File: config.mk
export PLATFORM = ihp-sg13g2
export DESIGN_NAME = stopwatch_ctrl_flat
export DESIGN_NICKNAME = d
export VERILOG_FILES = /design/src/rtl/stopwatch_ctrl_if.sv /design/src/rtl/stopwatch_ctrl.sv /design/src/flat_wrapper.sv
export SDC_FILE = /design/constraint.sdc
export NUM_CORES = 1
export LEC_CHECK = 0
export BUFFER_PORTS_ARGS = -buffer_cell sg13g2_buf_1
export CORE_MARGIN = 24
export CORE_UTILIZATION = 35
export DETAILED_ROUTE_END_ITERATION = 8
export SYNTH_ARGS = -nofsm -noshare
export SYNTH_HDL_FRONTEND = slang
export SYNTH_SLANG_ARGS = --single-unit
File: constraint.sdc
create_clock -name clk -period 1.1 [get_ports clk]
set_input_delay 0.11 -clock clk [delete_from_list [all_inputs] [get_ports clk]]
set_output_delay 0.11 -clock clk [all_outputs]
set_load 0.05 [all_outputs]
File: src/rtl/stopwatch_ctrl_if.sv
// Button inputs and display-side outputs of the stopwatch control stage.
interface stopwatch_ctrl_if;
  localparam int unsigned DIGIT_W = 4;

  logic               btn_start;
  logic               btn_clear;
  logic [DIGIT_W-1:0] count1;
  logic [DIGIT_W-1:0] count2;
  logic [DIGIT_W-1:0] count3;
  logic [DIGIT_W-1:0] count4;
  logic               running;
  logic               overflow;

  // Environment side: drives the raw buttons, observes digits and status.
  modport master (
    output btn_start, btn_clear,
    input  count1, count2, count3, count4, running, overflow
  );

  // Stopwatch side: samples the raw buttons, drives digits and status.
  modport slave (
    input  btn_start, btn_clear,
    output count1, count2, count3, count4, running, overflow
  );
endinterface

File: src/rtl/stopwatch_ctrl.sv
// Stopwatch control: button synchronise/debounce, run/pause/idle FSM,
// count prescaler and four cascaded BCD digits for the display mux.

// One button: 2-flop synchroniser, stability-counter debouncer, rising press pulse.
module stopwatch_debounce #(
  parameter int unsigned DEBOUNCE_CYCLES = 1_000_000
) (
  input  logic clk,
  input  logic rst,
  input  logic btn_raw,
  output logic press
);
  localparam int unsigned DB_W = $clog2(DEBOUNCE_CYCLES + 1);

  logic            meta;
  logic            sync;
  logic            level;
  logic [DB_W-1:0] cnt;

  // Bring the asynchronous button into the clk domain.
  always_ff @(posedge clk) begin
    if (rst) begin
      meta <= 1'b0;
      sync <= 1'b0;
    end else begin
      meta <= btn_raw;
      sync <= meta;
    end
  end

  // Accept a level change only after DEBOUNCE_CYCLES consecutive differing samples.
  always_ff @(posedge clk) begin
    if (rst) begin
      level <= 1'b0;
      cnt   <= '0;
      press <= 1'b0;
    end else begin
      press <= 1'b0;
      if (sync == level) begin
        cnt <= '0;
      end else if (cnt == DB_W'(DEBOUNCE_CYCLES - 1)) begin
        level <= sync;
        cnt   <= '0;
        // Only an accepted rise is a press; an accepted release is silent.
        press <= sync;
      end else begin
        cnt <= cnt + DB_W'(1);
      end
    end
  end
endmodule

module stopwatch_ctrl #(
  parameter int unsigned TICK_DIV        = 1_000_000,
  parameter int unsigned DEBOUNCE_CYCLES = 1_000_000
) (
  input  logic             clk,
  input  logic             rst,
  stopwatch_ctrl_if.slave  sw
);
  localparam int unsigned NUM_DIGITS = 4;
  localparam int unsigned DIGIT_W    = 4;
  localparam int unsigned PS_W       = $clog2(TICK_DIV);

  typedef enum logic [1:0] {
    ST_IDLE  = 2'd0,
    ST_RUN   = 2'd1,
    ST_PAUSE = 2'd2
  } state_t;

  logic                                start_press;
  logic                                clear_press;
  state_t                              state_q;
  state_t                              state_d;
  logic                                running_q;
  logic                                running_d;
  logic [PS_W-1:0]                     presc_q;
  logic [PS_W-1:0]                     presc_d;
  logic [NUM_DIGITS-1:0][DIGIT_W-1:0]  digit_q;
  logic [NUM_DIGITS-1:0][DIGIT_W-1:0]  digit_d;
  logic                                overflow_q;
  logic                                overflow_d;
  logic                                tick_c;
  logic [NUM_DIGITS-1:0]               wrap_c;

  // Next value of one decade digit on an increment; 9 (or any illegal value) wraps to 0.
  function automatic logic [DIGIT_W-1:0] bcd_inc(input logic [DIGIT_W-1:0] d);
    return (d >= DIGIT_W'(9)) ? '0 : d + DIGIT_W'(1);
  endfunction

  stopwatch_debounce #(.DEBOUNCE_CYCLES(DEBOUNCE_CYCLES)) u_db_start (
    .clk     (clk),
    .rst     (rst),
    .btn_raw (sw.btn_start),
    .press   (start_press)
  );

  stopwatch_debounce #(.DEBOUNCE_CYCLES(DEBOUNCE_CYCLES)) u_db_clear (
    .clk     (clk),
    .rst     (rst),
    .btn_raw (sw.btn_clear),
    .press   (clear_press)
  );

  // A count tick is the last prescaler cycle while running.
  assign tick_c    = (state_q == ST_RUN) && (presc_q == PS_W'(TICK_DIV - 1));
  assign wrap_c[0] = (digit_q[0] >= DIGIT_W'(9));
  assign wrap_c[1] = (digit_q[1] >= DIGIT_W'(9));
  assign wrap_c[2] = (digit_q[2] >= DIGIT_W'(9));
  assign wrap_c[3] = (digit_q[3] >= DIGIT_W'(9));

  // State register; running tracks the state on the same edge.
  always_ff @(posedge clk) begin
    if (rst) begin
      state_q   <= ST_IDLE;
      running_q <= 1'b0;
    end else begin
      state_q   <= state_d;
      running_q <= running_d;
    end
  end

  // Next state: clear overrides start; start toggles between run and pause.
  always_comb begin
    state_d = state_q;
    if (clear_press) begin
      state_d = ST_IDLE;
    end else if (start_press) begin
      case (state_q)
        ST_IDLE:  state_d = ST_RUN;
        ST_RUN:   state_d = ST_PAUSE;
        ST_PAUSE: state_d = ST_RUN;
        default:  state_d = ST_IDLE;
      endcase
    end
    running_d = (state_d == ST_RUN);
  end

  // Prescaler and digit cascade next values; clear beats a coincident tick.
  always_comb begin
    presc_d    = presc_q;
    digit_d    = digit_q;
    overflow_d = 1'b0;
    if (clear_press || (state_q == ST_IDLE)) begin
      presc_d = '0;
      digit_d = '0;
    end else if (state_q == ST_RUN) begin
      if (tick_c) begin
        presc_d    = '0;
        digit_d[0] = bcd_inc(digit_q[0]);
        if (wrap_c[0]) begin
          digit_d[1] = bcd_inc(digit_q[1]);
        end
        if (&wrap_c[1:0]) begin
          digit_d[2] = bcd_inc(digit_q[2]);
        end
        if (&wrap_c[2:0]) begin
          digit_d[3] = bcd_inc(digit_q[3]);
        end
        // Every digit wrapping at once is the 9999 -> 0000 rollover.
        overflow_d = &wrap_c;
      end else begin
        presc_d = presc_q + PS_W'(1);
      end
    end
  end

  // Datapath registers.
  always_ff @(posedge clk) begin
    if (rst) begin
      presc_q    <= '0;
      digit_q    <= '0;
      overflow_q <= 1'b0;
    end else begin
      presc_q    <= presc_d;
      digit_q    <= digit_d;
      overflow_q <= overflow_d;
    end
  end

  assign sw.count1   = digit_q[0];
  assign sw.count2   = digit_q[1];
  assign sw.count3   = digit_q[2];
  assign sw.count4   = digit_q[3];
  assign sw.running  = running_q;
  assign sw.overflow = overflow_q;
endmodule

File: src/flat_wrapper.sv
// flat-port wrapper written by rule: the top's interface ports become plain ports
module stopwatch_ctrl_flat 
#(
  parameter int unsigned TICK_DIV        = 1_000_000,
  parameter int unsigned DEBOUNCE_CYCLES = 1_000_000
)
  (clk, rst, sw_btn_start, sw_btn_clear, sw_count1, sw_count2, sw_count3, sw_count4, sw_running, sw_overflow);
  stopwatch_ctrl_if sw_i ();
  input  logic clk;
  input  logic rst;
  input wire logic [$bits(sw_i.btn_start)-1:0] sw_btn_start;
  input wire logic [$bits(sw_i.btn_clear)-1:0] sw_btn_clear;
  output wire logic [$bits(sw_i.count1)-1:0] sw_count1;
  output wire logic [$bits(sw_i.count2)-1:0] sw_count2;
  output wire logic [$bits(sw_i.count3)-1:0] sw_count3;
  output wire logic [$bits(sw_i.count4)-1:0] sw_count4;
  output wire logic [$bits(sw_i.running)-1:0] sw_running;
  output wire logic [$bits(sw_i.overflow)-1:0] sw_overflow;
  assign sw_i.btn_start = sw_btn_start;
  assign sw_i.btn_clear = sw_btn_clear;
  assign sw_count1 = sw_i.count1;
  assign sw_count2 = sw_i.count2;
  assign sw_count3 = sw_i.count3;
  assign sw_count4 = sw_i.count4;
  assign sw_running = sw_i.running;
  assign sw_overflow = sw_i.overflow;
  stopwatch_ctrl #(.TICK_DIV(TICK_DIV), .DEBOUNCE_CYCLES(DEBOUNCE_CYCLES)) u_core (.clk(clk), .rst(rst), .sw(sw_i));
endmodule
File: ihp-sg13g2_excerpts/config.mk
# From ihp-sg13g2/config.mk (excerpt)
# The design's config.mk overrides what is set with ?=.
export DONT_USE_CELLS += \
sg13g2_lgcp_1 \
sg13g2_sighold \
sg13g2_slgcp_1 \
sg13g2_dfrbp_2
export MIN_ROUTING_LAYER    ?= Metal2
export MAX_ROUTING_LAYER    ?= Metal5
File: ihp-sg13g2_excerpts/tech.lef
# From ihp-sg13g2/lef/sg13g2_tech.lef (excerpt)
LAYER Metal1
  TYPE ROUTING ;
  DIRECTION HORIZONTAL ;
  PITCH 0.42 ;
  WIDTH 0.16 ;
END Metal1
LAYER Metal2
  TYPE ROUTING ;
  DIRECTION VERTICAL ;
  PITCH 0.48 ;
  WIDTH 0.20 ;
END Metal2
LAYER Metal3
  TYPE ROUTING ;
  DIRECTION HORIZONTAL ;
  PITCH 0.42 ;
  WIDTH 0.20 ;
END Metal3
LAYER Metal4
  TYPE ROUTING ;
  DIRECTION VERTICAL ;
  PITCH 0.48 ;
  WIDTH 0.20 ;
END Metal4
LAYER Metal5
  TYPE ROUTING ;
  DIRECTION HORIZONTAL ;
  PITCH 0.42 ;
  WIDTH 0.20 ;
END Metal5
# From ihp-sg13g2/lef/sg13g2_stdcell.lef (excerpt)
SITE CoreSite
  CLASS CORE ;
  SIZE 0.48 BY 3.78 ;
END CoreSite
File: ihp-sg13g2_excerpts/setRC.tcl
# From ihp-sg13g2/setRC.tcl (excerpt)
# kohm/um and pF/um, for estimates until the routed wires are extracted.
set_layer_rc -layer Metal2 -resistance 2.53519E-03 -capacitance 1.69121E-04
set_layer_rc -layer Metal3 -resistance 1.54329E-03 -capacitance 1.82832E-04
set_layer_rc -layer Metal4 -resistance 6.31424E-04 -capacitance 1.66454E-04
set_layer_rc -layer Metal5 -resistance 6.84051E-04 -capacitance 8.57431E-05
set_wire_rc -signal -resistance 2.07259E-03 -capacitance 1.73072E-04
set_wire_rc -clock -resistance 2.48603E-03 -capacitance 1.44812E-04
File: ihp-sg13g2_excerpts/cells.lib
/* Parts of the Liberty data used for synthesis and timing (excerpt, values as in the source). It
   holds, for a selection of cell families, the type with the most total area after synthesis of the
   first run. It also covers part of the worst setup path after synthesis of the first run. Some of
   that path's arcs have their delay table, with only the index points near the path's slews and
   loads. Other cells, attributes and tables are omitted. */
/* ihp-sg13g2/lib/sg13g2_stdcell_typ_1p20V_25C.lib */
library (sg13g2_stdcell_typ_1p20V_25C) {
  delay_model : table_lookup;
  capacitive_load_unit (1,pf);
  leakage_power_unit : "1pW";
  time_unit : "1ns";
  voltage_unit : "1V";
  nom_temperature : 25;
  nom_voltage : 1.2;
  operating_conditions (sg13g2_stdcell_typ_1p20V_25C) {
    process : 1;
    temperature : 25;
    voltage : 1.2;
  }
  lu_table_template (TIMING_DELAY_7x7ds1) {
    variable_1 : input_net_transition;
    variable_2 : total_output_net_capacitance;
  }
  cell (sg13g2_a21oi_1) {
    area : 9.072;
    pin (Y) {
      direction : "output";
      function : "!((A1*A2)+B1)";
      max_capacitance : 0.3;
      timing () {
        related_pin : "A2";
        timing_sense : negative_unate;
        timing_type : combinational;
        cell_rise (TIMING_DELAY_7x7ds1) {
          index_1 ("0.0186, 0.0966, 0.174");
          index_2 ("0.001, 0.0234");
          values ( \
            "0.0549455, 0.186451", \
            "0.0831245, 0.219637", \
            "0.100136, 0.247476" \
          );
        }
      }
    }
    pin (A1) {
      direction : "input";
      capacitance : 0.00301392;
    }
    pin (A2) {
      direction : "input";
      capacitance : 0.00304949;
    }
    pin (B1) {
      direction : "input";
      capacitance : 0.00287829;
    }
  }
  cell (sg13g2_and4_1) {
    area : 14.5152;
    pin (X) {
      direction : "output";
      function : "(A*B*C*D)";
      max_capacitance : 0.3;
      timing () {
        related_pin : "B";
        timing_sense : positive_unate;
        timing_type : combinational;
        cell_rise (TIMING_DELAY_7x7ds1) {
          index_1 ("0.0966, 0.174");
          index_2 ("0.001, 0.0234, 0.039");
          values ( \
            "0.157046, 0.240545, 0.285983", \
            "0.18056, 0.26552, 0.311143" \
          );
        }
      }
    }
    pin (A) {
      direction : "input";
      capacitance : 0.00236977;
    }
    pin (B) {
      direction : "input";
      capacitance : 0.00249579;
    }
    pin (C) {
      direction : "input";
      capacitance : 0.00249119;
    }
    pin (D) {
      direction : "input";
      capacitance : 0.00249915;
    }
  }
  cell (sg13g2_buf_8) {
    area : 23.5872;
    pin (X) {
      direction : "output";
      function : "A";
      max_capacitance : 2.4;
      timing () {
        related_pin : "A";
        timing_sense : positive_unate;
        timing_type : combinational;
        cell_rise (TIMING_DELAY_7x7ds1) {
          index_1 ("0.0186, 0.0966");
          index_2 ("0.001, 0.1872");
          values ( \
            "0.0558704, 0.128711", \
            "0.0936785, 0.167695" \
          );
        }
      }
    }
    pin (A) {
      direction : "input";
      capacitance : 0.00856578;
    }
  }
  cell (sg13g2_dfrbpq_1) {
    area : 48.9888;
    cell_leakage_power : 510.516;
    pin (Q) {
      direction : "output";
      function : "IQ";
      max_capacitance : 0.3;
      timing () {
        related_pin : "CLK";
        timing_sense : non_unate;
        timing_type : rising_edge;
        cell_rise (TIMING_DELAY_7x7ds1) {
          index_1 ("0.0186, 0.0966, 0.174");
          index_2 ("0.039, 0.0648");
          values ( \
            "0.264872, 0.336742", \
            "0.303134, 0.374646", \
            "0.328671, 0.400172" \
          );
        }
      }
    }
    pin (CLK) {
      direction : "input";
      capacitance : 0.00276968;
    }
    pin (D) {
      direction : "input";
      capacitance : 0.00141962;
    }
    pin (RESET_B) {
      direction : "input";
      capacitance : 0.00508666;
    }
    ff (IQ,IQN) {
      clear : "RESET_B'";
      clocked_on : "CLK";
      next_state : "D";
    }
  }
  cell (sg13g2_nand2_1) {
    area : 7.2576;
    pin (Y) {
      direction : "output";
      function : "!(A*B)";
      max_capacitance : 0.3;
      timing () {
        related_pin : "B";
        timing_sense : negative_unate;
        timing_type : combinational;
        cell_fall (TIMING_DELAY_7x7ds1) {
          index_1 ("0.0186, 0.0966");
          index_2 ("0.001, 0.0234");
          values ( \
            "0.0350609, 0.128175", \
            "0.0596944, 0.16506" \
          );
        }
      }
    }
    pin (A) {
      direction : "input";
      capacitance : 0.00288593;
    }
    pin (B) {
      direction : "input";
      capacitance : 0.00297812;
    }
  }
  cell (sg13g2_nor2_1) {
    area : 7.2576;
    cell_leakage_power : 82.9235;
    pin (Y) {
      direction : "output";
      function : "!(A+B)";
      max_capacitance : 0.3;
    }
    pin (A) {
      direction : "input";
      capacitance : 0.00304068;
    }
    pin (B) {
      direction : "input";
      capacitance : 0.00291906;
    }
  }
  cell (sg13g2_nor3_1) {
    area : 9.072;
    pin (Y) {
      direction : "output";
      function : "!(A+B+C)";
      max_capacitance : 0.3;
      timing () {
        related_pin : "C";
        timing_sense : negative_unate;
        timing_type : combinational;
        cell_rise (TIMING_DELAY_7x7ds1) {
          index_1 ("0.0186, 0.0966");
          index_2 ("0.001, 0.0234, 0.039");
          values ( \
            "0.05497, 0.255903, 0.392517", \
            "0.079928, 0.28532, 0.42247" \
          );
        }
      }
    }
    pin (A) {
      direction : "input";
      capacitance : 0.00301098;
    }
    pin (B) {
      direction : "input";
      capacitance : 0.00302226;
    }
    pin (C) {
      direction : "input";
      capacitance : 0.00289876;
    }
  }
  cell (sg13g2_xor2_1) {
    area : 14.5152;
    cell_leakage_power : 184.817;
    pin (X) {
      direction : "output";
      function : "(A^B)";
      max_capacitance : 0.3;
    }
    pin (A) {
      direction : "input";
      capacitance : 0.00574527;
    }
    pin (B) {
      direction : "input";
      capacitance : 0.00513561;
    }
  }
}
Word level (Yosys, flattened, before mapping):

Index checks and enable logic that the tools add are counted.

* equal/unequal tests: 8
* multiplexer cells: 8
* $add $sub $neg: 7
* reductions and logical operators: 17
* bitwise logic cells: 6
* $lt $le $gt $ge: 4

Operators with widths (number)
* adder 20 x 1 -> 20 bit, second input constant: 3
* == test 20 bit, second input constant: 3
* 2-to-1 mux 20 bit: 1
* adder 4 x 1 -> 4 bit, second input constant: 4
* >= comparator 4 bit, second input constant: 4
* 2-to-1 mux 4 bit: 4
* OR reduction 3 bit: 4
* AND reduction 4 bit: 2
* inverter 1 bit: 6
* AND reduction 2 bit: 3
* AND reduction 5 bit: 1
* == test 2 x 1 -> 1 bit, second input constant: 2
* 2-to-1 mux 2 bit: 2
* one-hot mux 2 bit (2 select lines): 1
* OR reduction 2 bit: 2
* OR reduction 4 bit: 1
* AND reduction 3 bit: 1
* == test 1 bit: 2
* == test 2 bit, second input constant: 1
* logical NOT 2 bit: 1
* logical AND 1 bit: 1
* logical OR 1 bit: 1

* register bits after elaboration: 88
* bits of input ports: 4
* word-level logic and storage cells: 68
* output and inout bits: 18

Longest topological paths before layout:

Gate-level depths: netlist of the first run.

* depth after elaboration: 6
* mapped depth: 8
* depth with buffers taken out: 5

Modules after synthesis:

From an unflattened synthesis of the first run, not the netlist that was laid out.

* cell total of the unflattened synthesis: 459
* area, all modules: 8074.1 um2

By module, submodules not included
* stopwatch_debounce: times used 2, area an instance 2053.9 um2, cells an instance 107, seq. area each 1175.7 um2
* stopwatch_ctrl: times used 1, area an instance 3966.3 um2, cells an instance 245, seq. area each 1959.6 um2

Worst setup path before layout of the first run:

Ideal clock, no wire load.

* path type: register to register
* start point: register u_core.digit_q, in the netlist u_core.sw.count1[3]
* end point: register u_core.digit_q, in the netlist u_core.sw.count4[0]
* required time: 0.974 ns
* setup time: 0.126 ns
* clock period less this slack: 1.269 ns
* path slack: -0.169 ns
* cell stages (with the launch flop): 9
* data arrival time: 1.143 ns
* path buffers: 3
* cells stage by stage: dfrbpq_1 -> buf_1 -> nand2_1 -> nor3_1 -> and4_1 -> buf_8 -> buf_16 -> nand4_1 -> a21oi_1

* longest elaborated chain between the ends: 2

RTL lines
* start: declaration: line stopwatch_ctrl.sv:79 `logic [NUM_DIGITS-1:0][DIGIT_W-1:0] digit_q;`
* start signal: assignment: line stopwatch_ctrl.sv:176 `digit_q <= digit_d;`
* >= comparator 4 bit: line stopwatch_ctrl.sv:107 `assign wrap_c[0] = (digit_q[0] >= DIGIT_W'(9));`
* AND reduction 5 bit (no line)

No other way between the ends.
A chain may end at the register's enable or synchronous reset.

Worst setup path after layout of the first run:

* start point: register u_core.presc_q[15]
* end point: register u_core.digit_q, in the netlist u_core.sw.count2[3]

* longest elaborated chain between the ends: 3

RTL lines
* start: declaration: line stopwatch_ctrl.sv:77 `logic [PS_W-1:0] presc_q;`
* start signal: assignment: line stopwatch_ctrl.sv:175 `presc_q <= presc_d;`
* == test 20 bit: line stopwatch_ctrl.sv:106 `assign tick_c = (state_q == ST_RUN) && (presc_q == PS_W'(TICK_DIV - 1));`
* logical AND 1 bit: line stopwatch_ctrl.sv:106
* AND reduction 3 bit (no line)

No other way between the ends.

Cells and area after synthesis of the first run, for the excerpt's cell types:

Cells by type
* dfrbpq_1: number 88, area of all instances 4311.0 um2
* nor2_1: number 69, area of all instances 500.8 um2
* xor2_1: number 32, area of all instances 464.5 um2
* nand2_1: number 28, area of all instances 203.2 um2
* nor3_1: number 14, area of all instances 127.0 um2
* a21oi_1: number 13, area of all instances 117.9 um2
* and4_1: number 5, area of all instances 72.6 um2
* buf_8: number 3, area of all instances 70.8 um2
* other types (24): number 216, area of all instances 2342.4 um2
* total: number 468, area of all instances 8210.2 um2

Slew, load and delay along the worst setup path after synthesis of the first run:

Ideal clock, no wire load.

* path type: register to register
* launch clock arrival: 0.0000 ns

Arc by arc
* dfrbpq_1: pins CLK -> Q, edges rise -> rise, input slew 0.0000 ns, fanout 2, load capacitance 0.0523 pF, arc delay 0.2928 ns
* buf_1: pins A -> X, edges rise -> rise, input slew 0.2189 ns, fanout 7, load capacitance 0.0187 pF, arc delay 0.1658 ns
* nand2_1: pins B -> Y, edges rise -> fall, input slew 0.0880 ns, fanout 1, load capacitance 0.0028 pF, arc delay 0.0654 ns
* nor3_1: pins C -> Y, edges fall -> rise, input slew 0.0364 ns, fanout 2, load capacitance 0.0056 pF, arc delay 0.1025 ns
* and4_1: pins B -> X, edges rise -> rise, input slew 0.1144 ns, fanout 1, load capacitance 0.0087 pF, arc delay 0.1913 ns
* buf_8: pins A -> X, edges rise -> rise, input slew 0.0615 ns, fanout 5, load capacitance 0.0330 pF, arc delay 0.0893 ns
* buf_16: pins A -> X, edges rise -> rise, input slew 0.0316 ns, fanout 10, load capacitance 0.0298 pF, arc delay 0.0680 ns
* nand4_1: pins B -> Y, edges rise -> fall, input slew 0.0220 ns, fanout 1, load capacitance 0.0030 pF, arc delay 0.0883 ns
* a21oi_1: pins A2 -> Y, edges fall -> rise, input slew 0.0798 ns, fanout 1, load capacitance 0.0014 pF, arc delay 0.0795 ns

* data arrival time: 1.1429 ns
* required time: 0.9737 ns
* path slack: -0.1692 ns

==> qor.yml, run 1 <==
run_status:
  outcome: "finished, violations left"
  violations: "fanout limit, setup timing"
clock_tree:
  numClockSinks: 88
  clock-root-buffer: "buf_8"
  ctsHtreeMaxLevel: 4
  clock_latency_ns: 0.29
  cts_tree: "built"
  cts_buffers: 17
  clockBufferDepth: 2
  path_clk_slew_ns: 0.03
logic_synthesis:
  ys_seq_elements: 88
  synth-seq-area-share_pct: 52.51
  synth_comb_area_leader: "simple AND/OR/NAND/NOR gates"
  postSynthCellCount: 468
  synth_area_sq_mm: 0.008210
  synthFlopType: "dfrbpq_1"
  synth.distinct_cells: 32
  yosysWarnings: 1
  synth_simple_gate_area_share_pct: 27.29
  synth-compound-area-share_pct: 2.873
  synth_xor_area_share_pct: 10.78
  synth_area_per_cell_sq_um: 17.54
  synth.area.mux_share_pct: 1.348
place:
  gp_congestion: 0.4592
  dpl.hpwl_um: 9097
  port-buffer-count: 21
  place_ws_ns: -0.1102
  placed_cells: 635
floorplan:
  die_w_um: 201.2
  io_pins: 22
  start_util_pct: 36.37
  core_sq_mm: 0.02257
  dieHeight_um: 201.2
  die-area_sq_mm: 0.04047
  n_tap_cell: 0
  fp-row-count: 39
sta:
  grt_setup_unrepaired: "yes"
  slew_headroom_pct: 90.35
  setup_viol: 42
  drv_fanout: 1
  hold_viol_final: 0
  clock-skew-final_ns: 0.008018
  worst_pin_slew_ns: 0.2420
  period_share_pct: 108.8
  period_needed_ns: 1.196
  drv_slew: 0
  fin_tns_setup_ns: -1.745
  post-route-worst-setup-slack_ns: -0.09646
  max_freq_mhz: 835.8
power_and_ir_drop:
  peakVddDrop_uv: 9512
  pwr_density_cell_mw_per_mm2: 702.1
  power.leakage_nw: 788.4
global_route:
  grt_max_degree: 17
  grt_pass1_vias: 3685
  antenna_found_initial: 0
  grt-ovfl-total: 0
  grt_use_total_pct: 4.391
  grt_pass1_wl_um: 21120
layout:
  final_common_cell: "buf_1"
  num-nets-final: 687
  area_growth_syn_to_layout_pct: 34.08
  layout_common_cells: "buf_1, tiehi, dfrbpq_1"
  multi_input_area_sq_mm: 0.003749
  register_area_sq_mm: 0.004349
  antenna_cells: 0
  stdcell_count: 696
  drive_gt1_share_pct: 19.83
  fillCellCount: 1271
worst_setup_path:
  critPathLaunch: "u_core.presc_q[15]"
  path_class: "flip-flop to flip-flop"
  cp.arrival_ns: 1.36
  worstPathMaxFanout: 4
  startpoint_type: "flip-flop"
  end_kind: "flip-flop"
  rr_startpoint: "u_core.presc_q[15]"
  crit_required_ns: 1.27
detailed_routing:
  dr_wl_metal3_um: 5221
  final_antenna_net_count: 0
  dr_total_vias: 3601
  routed_via_density: 5.174
  wl_um: 13080
  metal2_length_um: 7637
  firstDrtPassIters: 4
  drc_errors: 0
  dr_wl_metal4_um: 219
  first_iter_violations: 119
  avgRoutedWirePerCell_um: 18.79
flow_run:
  maxCapViolCount: 0
hold_path:
  hp-start: "rst"
  hold_path_class: "input port to flip-flop"
cells in the mapped netlist, types with 13 or more instances:
master	instances	area share, %
nor2_1	69	6.1
nor4_1	15	2.0
nor3_1	14	1.5
o21ai_1	13	1.4
dfrbpq_1	88	53
a21oi_1	13	1.4
nand3_1	32	3.5
xnor2_1	29	5.1
nand4_1	21	2.8
xor2_1	32	5.7
nand2_1	28	2.5
inv_1	22	1.5
buf_1	13	1.1
state kept, by name, indices dropped and copies added, names as in the netlist:
signal                   cells
u_core.presc_q              20
u_core.u_db_clear.cnt       20
u_core.u_db_start.cnt       20
u_core.sw.count1             4
u_core.sw.count2             4
u_core.sw.count3             4
u_core.sw.count4             4
u_core.state_q               2
u_core.sw.overflow           1
u_core.sw.running            1
u_core.u_db_clear.level      1
u_core.u_db_clear.meta       1
u_core.u_db_clear.press      1
u_core.u_db_clear.sync       1
u_core.u_db_start.level      1
u_core.u_db_start.meta       1
u_core.u_db_start.press      1
u_core.u_db_start.sync       1
kinds of logic after synthesis:
| family | after synthesis |
|---|---|
| XOR/XNOR | 61 |
| multiplexers | 6 |
| AO/OA/AOI/OAI | 26 |
| buffers and inverters | 47 |
| AND/OR/NAND/NOR | 239 |
| flip-flops | 88 |
| other | 1 |
power by group:
group / internal [W] / switching (W)
clock network: 0.00227 / 0.00103
logic: 0.0000253 / 0.0000555
registers: 0.00434 / 0.00000230
total: 0.00664 / 0.00109
layout make-up:
class / count / area share (%)
Multi-Input combinational cell: 332 / 34.05
Timing Repair Buffer: 134 / 11.88
Tie cell: 88 / 5.802
Clock buffer: 24 / 7.269
Sequential cell: 88 / 39.51
Inverter: 22 / 1.088
Clock inverter: 8 / 0.3956
metal layers:
metal	GRT usage, %	share of wire (%)
Metal3	6.749	40
Metal4	0	1.7
Metal2	11.32	58
Metal5	0	0
final timing paths:
| path | slack [ns] | endpoint | depth (start not counted) |
|---|---|---|---|
| setup reg to reg | -0.1 | u_core.sw.count2[3] | 6 |
| hold / removal | 0.09 | u_core.u_db_start.press | 3 |
| hold reg to reg | 0.26 | u_core.u_db_start.sync | 1 |
| setup / recovery | -0.1 | u_core.sw.count2[3] | 6 |
repair_timing:
item                                   in CTS  in global routing
cloned                                      0                  0
setup endpoints to repair                  57                 72
endpoints found under the hold margin       3                  0
setup buffers                              15                 11
hold buffers                                3                  0
gates resized for setup                    15                 67
pin swaps                                  27                 51
worst max-delay path, cell delays in order, from the launching register on:
cell and delay, ns:
dfrbpq_1 0.17, nand2b_1 0.10, nor4_2 0.23, nand4_1 0.19, buf_2 0.13, or4_1 0.17, a21oi_2 0.07
stage by stage:
| step | total power (W) | cell area (sq um) | utilization (%) | hold slack (ns) |
|---|---|---|---|---|
| 2_1_floorplan | 0.004438 | 8936 | - | 0.2001 |
| 3_3_place_gp | 0.004445 | 9502 | 42.09 | 0.2488 |
| 3_5_place_dp | 0.004446 | 9502 | 42.09 | 0.2541 |
| 4_1_cts | 0.007782 | 10590 | 46.93 | 0.06270 |
| 5_1_grt | 0.007939 | 11010 | 48.77 | 0.08891 |
| 6_report | 0.007728 | 11010 | 48.77 | 0.09176 |
Note: power is estimated with default switching activity, not from simulation.
==> run 2: changes to the inputs <==
Settings changed: BUFFER_PORTS_ARGS -buffer_cell sg13g2_buf_1 to default, DONT_BUFFER_PORTS from default to 1.
==> run 2 against run 1 <==
Effect of this change: the flow still finishes with violations (fanout limit, setup timing); highest routed layer unchanged; global-route usage down 0.13 points; largest cell class unchanged; core utilization down 0.35 points; critical path depth up 1; first-iteration DRC count down 13%; wire length down 2.6%; fmax up 1.5%; clock skew down 0.00099 ns; sequential share of layout area up 0.12 points; flip-flop and latch count unchanged; register-to-register slack better by 0.02 ns.
==> qor.yml, run 2 (synthesis results as in run 1) <==
sta:
  drv_fanout: 1  # unchanged
  post-route-worst-setup-slack_ns: -0.07841  # +0.01805 ns
  setup_viol: 39  # -7.1%
  worst_pin_slew_ns: 0.3155  # +0.07351 ns
  clock-skew-final_ns: 0.007023  # -0.0009946 ns
  hold_viol_final: 0  # unchanged
  drv_slew: 0  # unchanged
  max_freq_mhz: 848.6  # +1.5%
  grt_setup_unrepaired: "yes"
  period_needed_ns: 1.178  # -0.01805 ns
  period_share_pct: 107.1  # -1.6 points
  slew_headroom_pct: 87.42  # -2.9 points
layout:
  num-nets-final: 680  # -1.0%
  final_core_util_pct: 48.42  # -0.35 points
  drive_gt1_share_pct: 19.74  # -0.089 points
  antenna_cells: 0  # unchanged
  fillCellCount: 1259  # -0.94%
  layout_common_cells: "buf_1, tiehi, dfrbpq_1"
  area_growth_syn_to_layout_pct: 33.13
  design_area_sq_mm: 0.01093  # -0.71%
  reg_top3: "u_core.presc_q: 20 flops, u_core.u_db_clear.cnt: 20 flops, u_core.u_db_start.cnt: 20 flops"
  final_common_cell: "buf_1"
power_and_ir_drop:
  p_switching_w: 0.001070  # -2.0%
  power_frac_seq_pct: 56.4  # +0.2 points
  power.internal_w: 0.006637  # about the same
  peakVddDrop_uv: 33610  # +250%
  power.total_w: 0.007708  # -0.26%
  pwr_density_cell_mw_per_mm2: 705.2  # +0.45%
  sw_frac_of_total_pct: 13.88  # -0.24 points
  power.leakage_nw: 796.0  # +0.97%
  p_clk_share_pct: 42.6  # about the same
  p_comb_share_pct: 1.1  # about the same
detailed_routing:
  firstDrtPassIters: 4  # unchanged
  wl_um: 12730  # -2.6%
  final_antenna_net_count: 0  # unchanged
  first_iter_violations: 103  # -13%
  dr_total_vias: 3568  # -0.92%
  avgRoutedWirePerCell_um: 18.48  # -1.6%
  drc_errors: 0  # unchanged
  routed_via_density: 5.179  # about the same
floorplan:
  n_tap_cell: 0  # unchanged
  start_util_pct: 36.37  # unchanged
  dieHeight_um: 201.2  # unchanged
  io_pins: 22  # unchanged
  die_w_um: 201.2  # unchanged
  fp-row-count: 39  # unchanged
  core_sq_mm: 0.02257  # unchanged
  die-area_sq_mm: 0.04047  # unchanged
hold_path:
  whs_endpoint: "u_core.u_db_clear.meta"
  whs_path_depth: 2  # -1
  hold_path_class: "input port to flip-flop"
  hp-start: "rst"
worst_setup_path:
  critical_path.top_delay_family: "simple AND/OR/NAND/NOR gates"
  startpoint_type: "flip-flop"
  path_class: "flip-flop to flip-flop"
  cpPeakStageDelay_ns: 0.21  # -0.02 ns
  crit_required_ns: 1.26  # about the same
  cp.arrival_ns: 1.34  # -0.02 ns
  end_kind: "flip-flop"
  rr_startpoint: "u_core.presc_q[15]"
  worst-path-buf-inv: 2  # +1
  critPathLaunch: "u_core.presc_q[15]"
  timing.rr.end: "u_core.sw.count1[0]"
  r2r_cells: 7  # +1
  ff2ff_setup_slack_ns: -0.08  # +0.02 ns
  cpMaxStageDelayCell: "nor4_2"
  worstPathMaxFanout: 4  # unchanged
  crit_chain: "nand2b_1 -> nor4_2 -> buf_1 -> nand4_1 -> buf_4 -> xor2_1 -> nor3_1"
global_route:
  grt-ovfl-total: 0  # unchanged
  grt.metal2_usage_pct: 10.73  # -0.59 points
  antenna_found_initial: 0  # unchanged
  grtUsagemetal3_pct: 6.758  # +0.0087 points
  grt_pass1_wl_um: 20380  # -3.5%
  grt_use_total_pct: 4.265  # -0.13 points
  busiest_layer: "Metal2"
  metal4_usage_pct: 0  # unchanged
  grt_pass1_vias: 3565  # -3.3%
  grt_max_degree: 17  # unchanged
clock_tree:
  clock-root-buffer: "buf_8"
  cts_buffers: 17  # unchanged
  path_clk_slew_ns: 0.03  # about the same
  numClockSinks: 88  # unchanged
  clock_latency_ns: 0.30  # about the same
  clockBufferDepth: 2  # unchanged
  cts_tree: "built"
  ctsHtreeMaxLevel: 4  # unchanged
place:
  gp_congestion: 0.4596  # about the same
  port-buffer-count: 0  # -100%
  dpl.hpwl_um: 9119  # +0.24%
  place_area_sq_mm: 0.009397  # -1.1%
flow_run:
  maxCapViolCount: 0  # unchanged
run_status:
  violations: "fanout limit, setup timing"
  outcome: "finished, violations left"
==> run 2: power by group through the flow <==
stage | clock, W | combinational (W) | sequential, W
finish | 0.00328 | 0.0000819 | 0.00435
global placement | 0 | 0.0000531 | 0.00438
CTS | 0.00335 | 0.0000684 | 0.00434
global route | 0.00347 | 0.0000934 | 0.00434
floorplan | 0 | 0.0000537 | 0.00438
detailed placement | 0 | 0.0000536 | 0.00438
==> run 2: per-stage QoR <==
step	TNS [ns]	cells	hold slack (ns)	setup WS, ns
after global placement	-0.8341	627	0.1792	-0.06505
final	-1.070	689	0.2343	-0.07841
after CTS	-1.486	680	0.2277	-0.08929
after floorplan	-0.08117	555	0.2001	-0.01886
after global routing	-5.295	689	0.2317	-0.1493
after detailed placement	-1.890	627	0.1784	-0.1021
==> run 2: worst max path at each step <==
stage / end / slack (ns) / cells past startpoint
detailed placement: u_core.presc_q[18] / -0.10 / 6
global placement: u_core.presc_q[18] / -0.07 / 6
floorplan: u_core.sw.count4[0] / -0.02 / 7
global route: u_core.sw.count3[1] / -0.15 / 7
CTS: u_core.sw.count2[1] / -0.09 / 6
finish: u_core.sw.count1[0] / -0.08 / 7
==> run 2: layout make-up <==
class,instances,area (sq um),area share [%]
multi-input combinational,332,3770,34.50
sequential,88,4331,39.62
clock inverter,8,43.55,0.3984
tie,88,638.7,5.843
inverter,22,119.8,1.096
clock buffer,24,800.2,7.321
timing repair buffer,127,1227,11.22
==> run 2: worst register-to-register path, stage delays in order, from the launching register on <==
cell,delay (ns)
dfrbpq_1,0.17
nand2b_1,0.09
nor4_2,0.21
buf_1,0.13
nand4_1,0.13
buf_4,0.13
xor2_1,0.10
nor3_1,0.09
==> run 2: repair_timing <==
action	in CTS	in global routing
setup endpoints to repair	53	78
resized for setup	27	52
hold buffers	5	0
hold endpoints to repair	13	0
pin swaps	36	52
setup buffers	17	11
==> run 2: metal layers <==
layer   wire, um  share of wire (%)
Metal2      7378                 58
Metal4       101               0.79
Metal5         0                  0
Metal3      5253                 41
==> run 3: changes to the inputs <==
Settings changed: PLACE_DENSITY from default to 0.58.
==> run 3 against run 2 <==
Effect of this change: the run still ends with fanout limit, setup timing unresolved; global-route usage up 0.056 points; clock power about the same; non-clock buffer count grew 6; die area unchanged; clock skew increased by 0.0013 ns; critical path depth is the same; clock-buffer cell count is the same; worst setup slack gained 0.011 ns; fmax rose by 0.97%; sequential share of layout area up 0.36 points; sequential power barely moved; design area fell by 0.81%; critical path type unchanged; critical endpoint is now u_core.sw.count4[0]; largest power group unchanged.
==> qor.yml, run 3 (synthesis results as in run 1) <==
worst_setup_path:
  cp_common_cell: "nand4_1"
  r2r_cells: 7  # unchanged
  crit_chain: "nand4_1 -> nor2_2 -> and4_1 -> buf_8 -> buf_16 -> nand4_1 -> a21oi_1"
  ff2ff_setup_slack_ns: -0.07  # about the same
  end_kind: "flip-flop"
  worstPathMaxFanout: 7  # +3
  path_class: "flip-flop to flip-flop"
  startpoint_type: "flip-flop"
  cp.arrival_ns: 1.34  # about the same
  cpMaxStageDelayCell: "and4_1"
  crit_required_ns: 1.27  # about the same
  cpPeakStageDelay_ns: 0.19  # -0.02 ns
detailed_routing:
  dr_wl_metal4_um: 71  # -30%
  routed_via_density: 5.091  # -1.7%
  avgRoutedWirePerCell_um: 17.92  # -3.1%
  metal2_length_um: 7018  # -4.9%
  firstDrtPassIters: 4  # unchanged
  dr_total_vias: 3538  # -0.84%
  wl_um: 12450  # -2.2%
  first_iter_violations: 95  # -7.8%
  drc_errors: 0  # unchanged
  final_antenna_net_count: 0  # unchanged
  dr_wl_metal3_um: 5360  # +2.0%
hold_path:
  whs_path_depth: 3  # +1
  hold_path_class: "input port to flip-flop"
power_and_ir_drop:
  peakVddDrop_uv: 57160  # +70%
  pwr_density_cell_mw_per_mm2: 711.1  # +0.84%
  power.leakage_nw: 788.3  # -0.97%
place:
  place_ws_ns: -0.07229  # +0.02985 ns
  port-buffer-count: 0  # unchanged
  place_area_sq_mm: 0.009497  # +1.1%
  dpl.hpwl_um: 8950  # -1.9%
  gp_congestion: 0.4584  # -0.26%
layout:
  area_growth_syn_to_layout_pct: 32.04
  drive_gt1_share_pct: 15.83  # -3.9 points
  num-nets-final: 686  # +0.88%
  fillCellCount: 1312  # +4.2%
  design_area_sq_mm: 0.01084  # -0.81%
  final_common_cell: "buf_1"
  antenna_cells: 0  # unchanged
  reg_top3: "u_core.presc_q: 20 flops, u_core.u_db_clear.cnt: 20 flops, u_core.u_db_start.cnt: 20 flops"
  layout_common_cells: "buf_1, tiehi, dfrbpq_1"
clock_tree:
  path_clk_slew_ns: 0.03  # about the same
  clock-root-buffer: "buf_8"
  ctsHtreeMaxLevel: 4  # unchanged
  numClockSinks: 88  # unchanged
  clockBufferDepth: 2  # unchanged
  clock_latency_ns: 0.30  # about the same
  cts_buffers: 17  # unchanged
  cts_tree: "built"
floorplan:
  fp-row-count: 39  # unchanged
  core_sq_mm: 0.02257  # unchanged
  io_pins: 22  # unchanged
  die_w_um: 201.2  # unchanged
  start_util_pct: 36.37  # unchanged
  dieHeight_um: 201.2  # unchanged
  die-area_sq_mm: 0.04047  # unchanged
  n_tap_cell: 0  # unchanged
sta:
  worst_pin_slew_ns: 0.3161  # +0.0005817 ns
  drv_slew: 0  # unchanged
  setup_viol: 24  # -38%
  hold_viol_final: 0  # unchanged
  hold_slack_ns: 0.03686  # -0.1974 ns
  grt_setup_unrepaired: "yes"
  drv_fanout: 1  # unchanged
  max_freq_mhz: 856.9  # +0.97%
  post-route-worst-setup-slack_ns: -0.06703  # +0.01138 ns
  period_needed_ns: 1.167  # -0.01138 ns
  fin_tns_setup_ns: -0.7337  # +0.3365 ns
  period_share_pct: 106.1  # -1.0 points
  clock-skew-final_ns: 0.008366  # +0.001343 ns
  slew_headroom_pct: 87.40  # about the same
global_route:
  grt_pass1_wl_um: 20650  # +1.3%
  grt_pass1_vias: 3657  # +2.6%
  antenna_found_initial: 0  # unchanged
  grt-ovfl-total: 0  # unchanged
  grt_max_degree: 17  # unchanged
  grt_use_total_pct: 4.321  # +0.056 points
run_status:
  outcome: "finished, violations left"
  violations: "fanout limit, setup timing"
flow_run:
  maxCapViolCount: 0  # unchanged
run 3: cell count changes in the layout (fill, tap and decap cells not counted), sizes merged:
cell         change
buf              +8
dlygate4sd3      -2
run 3: routing by layer:
metal	part of all wire [%]	global-route usage [%]
Metal5	0	0
Metal4	0.57	0.03326
Metal3	43	7.121
Metal2	56	10.49
run 3: worst paths after layout:
path / startpoint / endpoint
setup / recovery: u_core.presc_q[3] / u_core.sw.count4[0]
hold / removal: rst / u_core.state_q[1]
setup reg to reg: u_core.presc_q[3] / u_core.sw.count4[0]
hold reg to reg: u_core.u_db_clear.meta / u_core.u_db_clear.sync
run 3: layout make-up:
class | count | area, sq um | share of cell area [%]
Clock buffer | 24 | 800.2 | 7.381
Clock inverter | 8 | 43.55 | 0.4017
Inverter | 22 | 119.8 | 1.105
Multi-Input combinational cell | 332 | 3669 | 33.84
Sequential cell | 88 | 4335 | 39.98
Tie cell | 88 | 638.7 | 5.891
Timing Repair Buffer | 133 | 1236 | 11.40
run 3: per-stage QoR:
step                power, W  std cells  util [%]
floorplan           0.004438        555         -
global placement    0.004439        633     42.07
detailed placement  0.004440        633     42.07
CTS                 0.007810        678     46.66
global route        0.007937        695     48.03
finish              0.007709        695     48.03
run 3: power by group:
part,switching [W],internal [W]
combinational,0.0000509,0.0000199
clock,0.00102,0.00227
sequential,0.00000243,0.00434
run 3: worst max-delay path: cells and delay by family, from the launching register on:
kind	cells	cell delay (ns)
buffers and inverters	2	0.16
AOI/OAI and AO/OA	1	0.09
and+or+nand+nor	4	0.61
DFF	1	0.18
run 3: timing repair:
item / CTS / global route
setup buffers: 10 / 17
setup endpoints to repair: 34 / 78
gates resized for setup: 14 / 34
hold endpoints to repair: 11 / 0
hold buffers: 3 / 0
pin swaps: 24 / 46
